`src/rtl/mmm_defs_pkg.sv`:
```
// Shared definitions for the MMM limb-serial modular subtractor: FSM state
// encoding, default geometry and the limb-counter width helper.
package mmm_defs;

    // Default operand geometry: 260-bit operands handled as four 65-bit limbs.
    localparam int DEF_WIDTH = 260;
    localparam int DEF_LIMB  = 65;

    // Controller states, kept at two bits.
    typedef enum logic [1:0] {
        IDLE = 2'd0,
        SUB  = 2'd1,
        FIX  = 2'd2,
        DONE = 2'd3
    } state_e;

    // Number of limbs per operand.
    function automatic int nlimb_of(input int width, input int limb);
        return width / limb;
    endfunction

    // Limb counter width, clog2(NLIMB), never narrower than one bit.
    function automatic int cnt_width(input int nlimb);
        return (nlimb > 1) ? $clog2(nlimb) : 1;
    endfunction

endpackage

```
`src/rtl/mmm_limb_addsub.sv`:
```
// Combinational one-limb adder/subtractor shared by the SUB and FIX passes.
// mode=1: {cout, s} = x - y - cin  (cout is the borrow out)
// mode=0: {cout, s} = x + y + cin  (cout is the carry out)
module mmm_limb_addsub #(
    parameter int LIMB = 65
) (
    input  logic [LIMB-1:0] x,
    input  logic [LIMB-1:0] y,
    input  logic            mode,
    input  logic            cin,
    output logic [LIMB-1:0] s,
    output logic            cout
);

    logic [LIMB:0] sum_w;
    logic [LIMB:0] dif_w;

    // Form both the sum and the difference one bit wider and pick one by mode.
    // A negative difference wraps, leaving its top bit set, which is exactly the borrow.
    always_comb begin
        sum_w = {1'b0, x} + {1'b0, y} + {{LIMB{1'b0}}, cin};
        dif_w = {1'b0, x} - {1'b0, y} - {{LIMB{1'b0}}, cin};
        {cout, s} = mode ? dif_w : sum_w;
    end

endmodule

```
`src/rtl/mmm_mod_sub_limb.sv`:
```
// Multi-cycle modular subtractor c = (a - b) mod p, one LIMB-bit limb per cycle.
// A borrow-chained subtract pass is followed, only when the subtraction
// borrowed out of the top limb, by a limb-serial add-back of p.
// Optional feature macro: MMM_MOD_SUB_ZERO_FLAG_EN adds o_zero, set when the
// final result is all zeros.
module mmm_mod_sub_limb
    import mmm_defs::*;
#(
    parameter int WIDTH = DEF_WIDTH,
    parameter int LIMB  = DEF_LIMB
) (
    input  logic             i_clk,
    input  logic             i_rst,
    input  logic             i_start,
    input  logic [WIDTH-1:0] i_a,
    input  logic [WIDTH-1:0] i_b,
    input  logic [WIDTH-1:0] i_p,
    output logic             o_busy,
    output logic             o_done,
    output logic [WIDTH-1:0] o_c,
    output logic             o_flag
`ifdef MMM_MOD_SUB_ZERO_FLAG_EN
    ,
    output logic             o_zero
`endif
);

    localparam int NLIMB = nlimb_of(WIDTH, LIMB);
    localparam int CW    = cnt_width(NLIMB);
    localparam logic [CW-1:0] CNT_LAST = CW'(NLIMB - 1);

    state_e state;
    state_e state_nx;

    // Operands are held in right-shifting registers so the active limb is
    // always at bit 0; the result register shifts each new limb in at the top,
    // so after NLIMB cycles the limbs sit in their natural positions.
    logic [WIDTH-1:0]      a_q;
    logic [WIDTH-1:0]      b_q;
    logic [WIDTH-1:0]      p_q;
    logic [WIDTH-1:0]      c_q;
    logic [WIDTH+LIMB-1:0] c_cat;
    logic [CW-1:0]         cnt;
    logic                  cy;
    logic                  flag_q;
    logic                  last;

    logic [LIMB-1:0] op_x;
    logic [LIMB-1:0] op_y;
    logic [LIMB-1:0] limb_s;
    logic            limb_cout;
    logic            mode;

    assign last  = (cnt == CNT_LAST);
    assign c_cat = {limb_s, c_q};

    // Select the limb operands: a_k - b_k during SUB, d_k + p_k during FIX.
    // NOTE: every always_comb output gets a default first, so no path can leave it unassigned and infer a latch.
    always_comb begin
        mode = 1'b1;
        op_x = a_q[LIMB-1:0];
        op_y = b_q[LIMB-1:0];
        if (state == FIX) begin
            mode = 1'b0;
            op_x = c_q[LIMB-1:0];
            op_y = p_q[LIMB-1:0];
        end
    end

    mmm_limb_addsub #(
        .LIMB (LIMB)
    ) u_addsub (
        .x    (op_x),
        .y    (op_y),
        .mode (mode),
        .cin  (cy),
        .s    (limb_s),
        .cout (limb_cout)
    );

    // State register.
    // NOTE: clocked state uses non-blocking assignments so every register samples pre-edge values.
    always_ff @(posedge i_clk) begin
        if (i_rst) begin
            state <= IDLE;
        end else begin
            state <= state_nx;
        end
    end

    // Next-state logic; a final borrow out of SUB routes through the add-back pass.
    always_comb begin
        state_nx = state;
        case (state)
            IDLE: if (i_start) state_nx = SUB;
            SUB:  if (last)    state_nx = limb_cout ? FIX : DONE;
            FIX:  if (last)    state_nx = DONE;
            DONE: state_nx = IDLE;
            default: state_nx = IDLE;
        endcase
    end

    // Datapath: operand capture, limb-serial subtract/add-back, counter and flag.
    always_ff @(posedge i_clk) begin
        if (i_rst) begin
            a_q    <= '0;
            b_q    <= '0;
            p_q    <= '0;
            c_q    <= '0;
            cnt    <= '0;
            cy     <= 1'b0;
            flag_q <= 1'b0;
        end else begin
            case (state)
                IDLE: begin
                    if (i_start) begin
                        a_q <= i_a;
                        b_q <= i_b;
                        p_q <= i_p;
                        cnt <= '0;
                        cy  <= 1'b0;
                    end
                end
                SUB: begin
                    a_q <= a_q >> LIMB;
                    b_q <= b_q >> LIMB;
                    c_q <= c_cat[WIDTH+LIMB-1:LIMB];
                    if (last) begin
                        flag_q <= limb_cout;
                        cnt    <= '0;
                        cy     <= 1'b0;
                    end else begin
                        cnt <= cnt + 1'b1;
                        cy  <= limb_cout;
                    end
                end
                FIX: begin
                    // The carry out of the top limb is dropped: the sum is mod 2^WIDTH.
                    p_q <= p_q >> LIMB;
                    c_q <= c_cat[WIDTH+LIMB-1:LIMB];
                    cy  <= last ? 1'b0 : limb_cout;
                    cnt <= last ? '0 : cnt + 1'b1;
                end
                default: begin
                end
            endcase
        end
    end

`ifdef MMM_MOD_SUB_ZERO_FLAG_EN
    logic zero_q;

    // Accumulate the NOR of the result limbs; restarting at limb 0 means a FIX
    // pass overwrites whatever the SUB pass accumulated, so the last pass wins.
    always_ff @(posedge i_clk) begin
        if (i_rst) begin
            zero_q <= 1'b0;
        end else if (state == SUB || state == FIX) begin
            zero_q <= ((cnt == '0) ? 1'b1 : zero_q) & ~(|limb_s);
        end
    end

    assign o_zero = zero_q;
`endif

    assign o_busy = (state == SUB) || (state == FIX);
    assign o_done = (state == DONE);
    assign o_c    = c_q;
    assign o_flag = flag_q;

endmodule

```
`config.mk`:
```
export PLATFORM = ihp-sg13g2
export DESIGN_NAME = mmm_mod_sub_limb
export DESIGN_NICKNAME = d
export VERILOG_FILES = /design/src/rtl/mmm_defs_pkg.sv /design/src/rtl/mmm_limb_addsub.sv /design/src/rtl/mmm_mod_sub_limb.sv
export SDC_FILE = /design/constraint.sdc
export NUM_CORES = 2
export LEC_CHECK = 0
export BUFFER_PORTS_ARGS = -buffer_cell sg13g2_buf_2
export CAP_MARGIN = 20
export CORE_MARGIN = 24
export CORE_UTILIZATION = 45
export DETAILED_ROUTE_END_ITERATION = 8
export GPL_TIMING_DRIVEN = 0
export PLACE_DENSITY = 0.66
export SLEW_MARGIN = 0
export SYNTH_ARGS = -nofsm -noshare
export SYNTH_HDL_FRONTEND = slang
export SYNTH_SLANG_ARGS = --single-unit
```
`constraint.sdc`:
```
create_clock -name i_clk -period 3.4 [get_ports i_clk]
set_clock_uncertainty 0.05 [all_clocks]
set_input_delay 0.34 -clock i_clk [delete_from_list [all_inputs] [get_ports i_clk]]
set_output_delay 0.34 -clock i_clk [all_outputs]
set_load 0.01 [all_outputs]
```
==> results.toml <==
[sta]
hold_viol = 0
slew_headroom_pct = 78.8
tightest_slew_ns = 0.532
drv_slew = 0
fmax_ghz = 0.260
setup_viol = 172
rsz0062_at_grt = "yes"
whs_ns = 0.122
drv_fanout = 2
setup_ws_ns = -0.450
timing.final.crit_share_pct = 113
post-route-min-period_ns = 3.85

[clock_network]
cts_root_buf = "buf_16"
clkLatencyLatePin_ns = 0.44
cts.clk_slew.worst_paths_ns = 0.03
cts_tree = "built"
htree_levels = 5
clk_path_buf_depth = 4
cts_buffers = 180
cts_sinks = 1046

[routing]
route.metal4.wl_um = 47800
drc = 0
first_pass_iters = 7
routed-wl-metal3_um = 198000
wl_metal2_um = 190000
num_vias = 72500
drtIter0Drc = 6735
final_antenna_net_count = 0
viasPerCell = 6.13
drt_wl_total_um = 441000
wire_per_inst_um = 37.2

[finish]
area.growth.synth_to_final_pct = 35.5
final_cell_count_no_fill = 11800
nNetsFinal = 12600
drive_gt1_share_pct = 15.6

[place]
placed_cells = 11000
place.gp.congestion = 0.612
hpwl_um = 363000
pre_cts_ws_ns = -5.37
portBuffers = 1043

[synthesis]
ys_ff_latch = 1046
ys_types = 39
synthXorXnorAreaFrac_pct = 3.60
yosys-top-cells-count = "nand2_1, a21oi_1, nor2_1, dfrbpq_1, buf_1"
synth_ff_type = "dfrbpq_1"
yosys.area_share.simple_pct = 23.4
syn-instance-count = 8401
synth_area_um2 = 117000
synth_warnings = 1
syn_area_per_cell_um2 = 13.9
synth.area.mux_share_pct = 2.69
synth_area_leaders = "dfrbpq_1, a21oi_1, nand2_1, nor2_1, buf_1"
yosysTopAreaCellShare_pct = 44.0
synth-seq-area-share_pct = 44.0
synth_comb_area_leader = "simple AND/OR/NAND/NOR gates"
synth_compound_area_share_pct = 18.8
yosysMostFrequentCell = "nand2_1"
yosysTopAreaCell = "dfrbpq_1"

[floorplanning]
rows = 133
io-pin-count = 1046
die_w_um = 557
chipHeight_um = 557
die_area_um2 = 310000
start_util_pct = 45.6
core_um2 = 256000
tapCellCount = 0

[worst_setup_path]
critical_path.max_stage_delay_ns = 0.22
cpMaxStageDelayCell = "dfrbpq_2"
cpMostUsedCell = "buf_1"
worstSetupEndpoint = "o_c[221]"
crit_start = "state[0]"
r2r_setup_slack_ns = -0.45
end_kind = "register"
worst-setup-path-type = "register to register"
rr_endpoint = "o_c[221]"
reg2reg_from = "state[0]"
path_max_fanout = 5
cp-start-kind = "register"
critPathRequiredTime_ns = 3.65
rr_worst_depth = 42
worst-endpoint-arrival_ns = 4.10

[power]
p_per_area_nw_per_um2 = 240
peakVddDrop_v = 0.0105
power_leakage_nw = 7140

[global_routing]
grt_max_degree = 17
grt_pass1_vias = 68900
grt_usage_pct = 17.4
antenna_found_initial = 7
grt_pass1_wl_um = 596000
grt_overflow = 0

[run]
max_cap_viol_count = 0

[status]
status = "complete, but fails checks"
violations = "fanout limit, setup timing"

[min_path]
min_path_type = "input port to register"
[placed cells by master (no fill, tap or decap), drive strengths merged, types with 8 or more instances in the layout]
cell type and count:
a21o 52, a21oi 1646, a221oi 65, a22oi 262, and2 71, and3 14, and4 8, buf 3016
dfrbpq 1046, dlygate4sd3 332, inv 106, mux2 173, nand2 1807, nand2b 120, nand3 91, nand3b 21
nand4 17, nor2 1070, nor2b 112, nor3 120, nor4 19, o21ai 267, or2 49, or3 9
tiehi 1046, xnor2 196, xor2 93
[worst min path at each step]
stage	startpoint	to	slack [ns]	cells past startpoint
4_1_cts	i_b[192]	b_q[192]	0.0001	5
3_3_place_gp	o_flag	o_flag	0.24	2
5_1_grt	i_b[86]	b_q[86]	-0.0006	5
3_5_place_dp	p_q[220]	p_q[220]	0.24	2
6_report	i_b[141]	b_q[141]	0.12	5
2_1_floorplan	a_q[195]	a_q[195]	0.23	2
[layer usage]
| layer | global-route usage (%) | vias to the layer above | part of all wire, % |
|---|---|---|---|
| Metal1 | - | 34500 | - |
| Metal2 | 38.1 | 33500 | 43 |
| Metal3 | 28.7 | 4237 | 45 |
| Metal4 | 3.35 | 251 | 11 |
| Metal5 | 0.631 | - | 1.2 |
[power by group]
group	internal, W	switching (W)
clock	0.00784	0.00407
combinational	0.00289	0.00461
sequential	0.0179	0.000509
[sequential cells by signal, indices dropped and copies added (netlist names)]
| register | count |
|---|---|
| a_q | 260 |
| b_q | 260 |
| o_c | 260 |
| p_q | 260 |
| cnt | 2 |
| state | 2 |
| cy | 1 |
| o_flag | 1 |
[final cells by class]
cell class	count	area, µm²
flip-flops and latches	1046	51200
diodes	1	5.44
clock buffers	183	8300
tie cells	1046	7590
inverters	105	577
multi-input cells	6286	57600
fillers	13500	97900
repair buffers	2216	23600
clock inverters	1	7.26
plain buffers	949	9060
[critical path, delay by kind of cell, from the launching register on]
kind            cells  cell delay, ns
buf+inv            34            2.61
compound gates      5            0.50
simple gates        3            0.28
flops               1            0.22
[metrics by stage]
step                      power, W  setup TNS, ns  area, µm²  util (%)
final                       0.0379         -15.11     158000      61.7
after floorplan             0.0223              0     124000         -
after global placement      0.0246         -65.18     134000      52.2
after detailed placement    0.0251       -1789.83     137000      53.7
after global routing        0.0389         -52.49     158000      61.7
after CTS                   0.0373         -10.83     155000      60.7
[cells by family (layout without fill, tap and decap cells)]
| logic type | Yosys count | in the layout |
|---|---|---|
| other | 1 | 1047 |
| buffers and inverters | 1068 | 3454 |
| muxes | 173 | 173 |
| AOI/OAI and AO/OA | 2292 | 2292 |
| and+or+nand+nor | 3532 | 3532 |
| DFF | 1046 | 1046 |
| xor gates and xnor gates | 289 | 289 |
[timing repair]
action,in CTS,in global routing
setup buffers,223,117
resized for setup,494,166
hold buffers,276,56
pin swaps,88,114
endpoints found under the setup margin,460,314
endpoints found under the hold margin,276,56
Note: power is estimated with default switching activity, not from simulation.
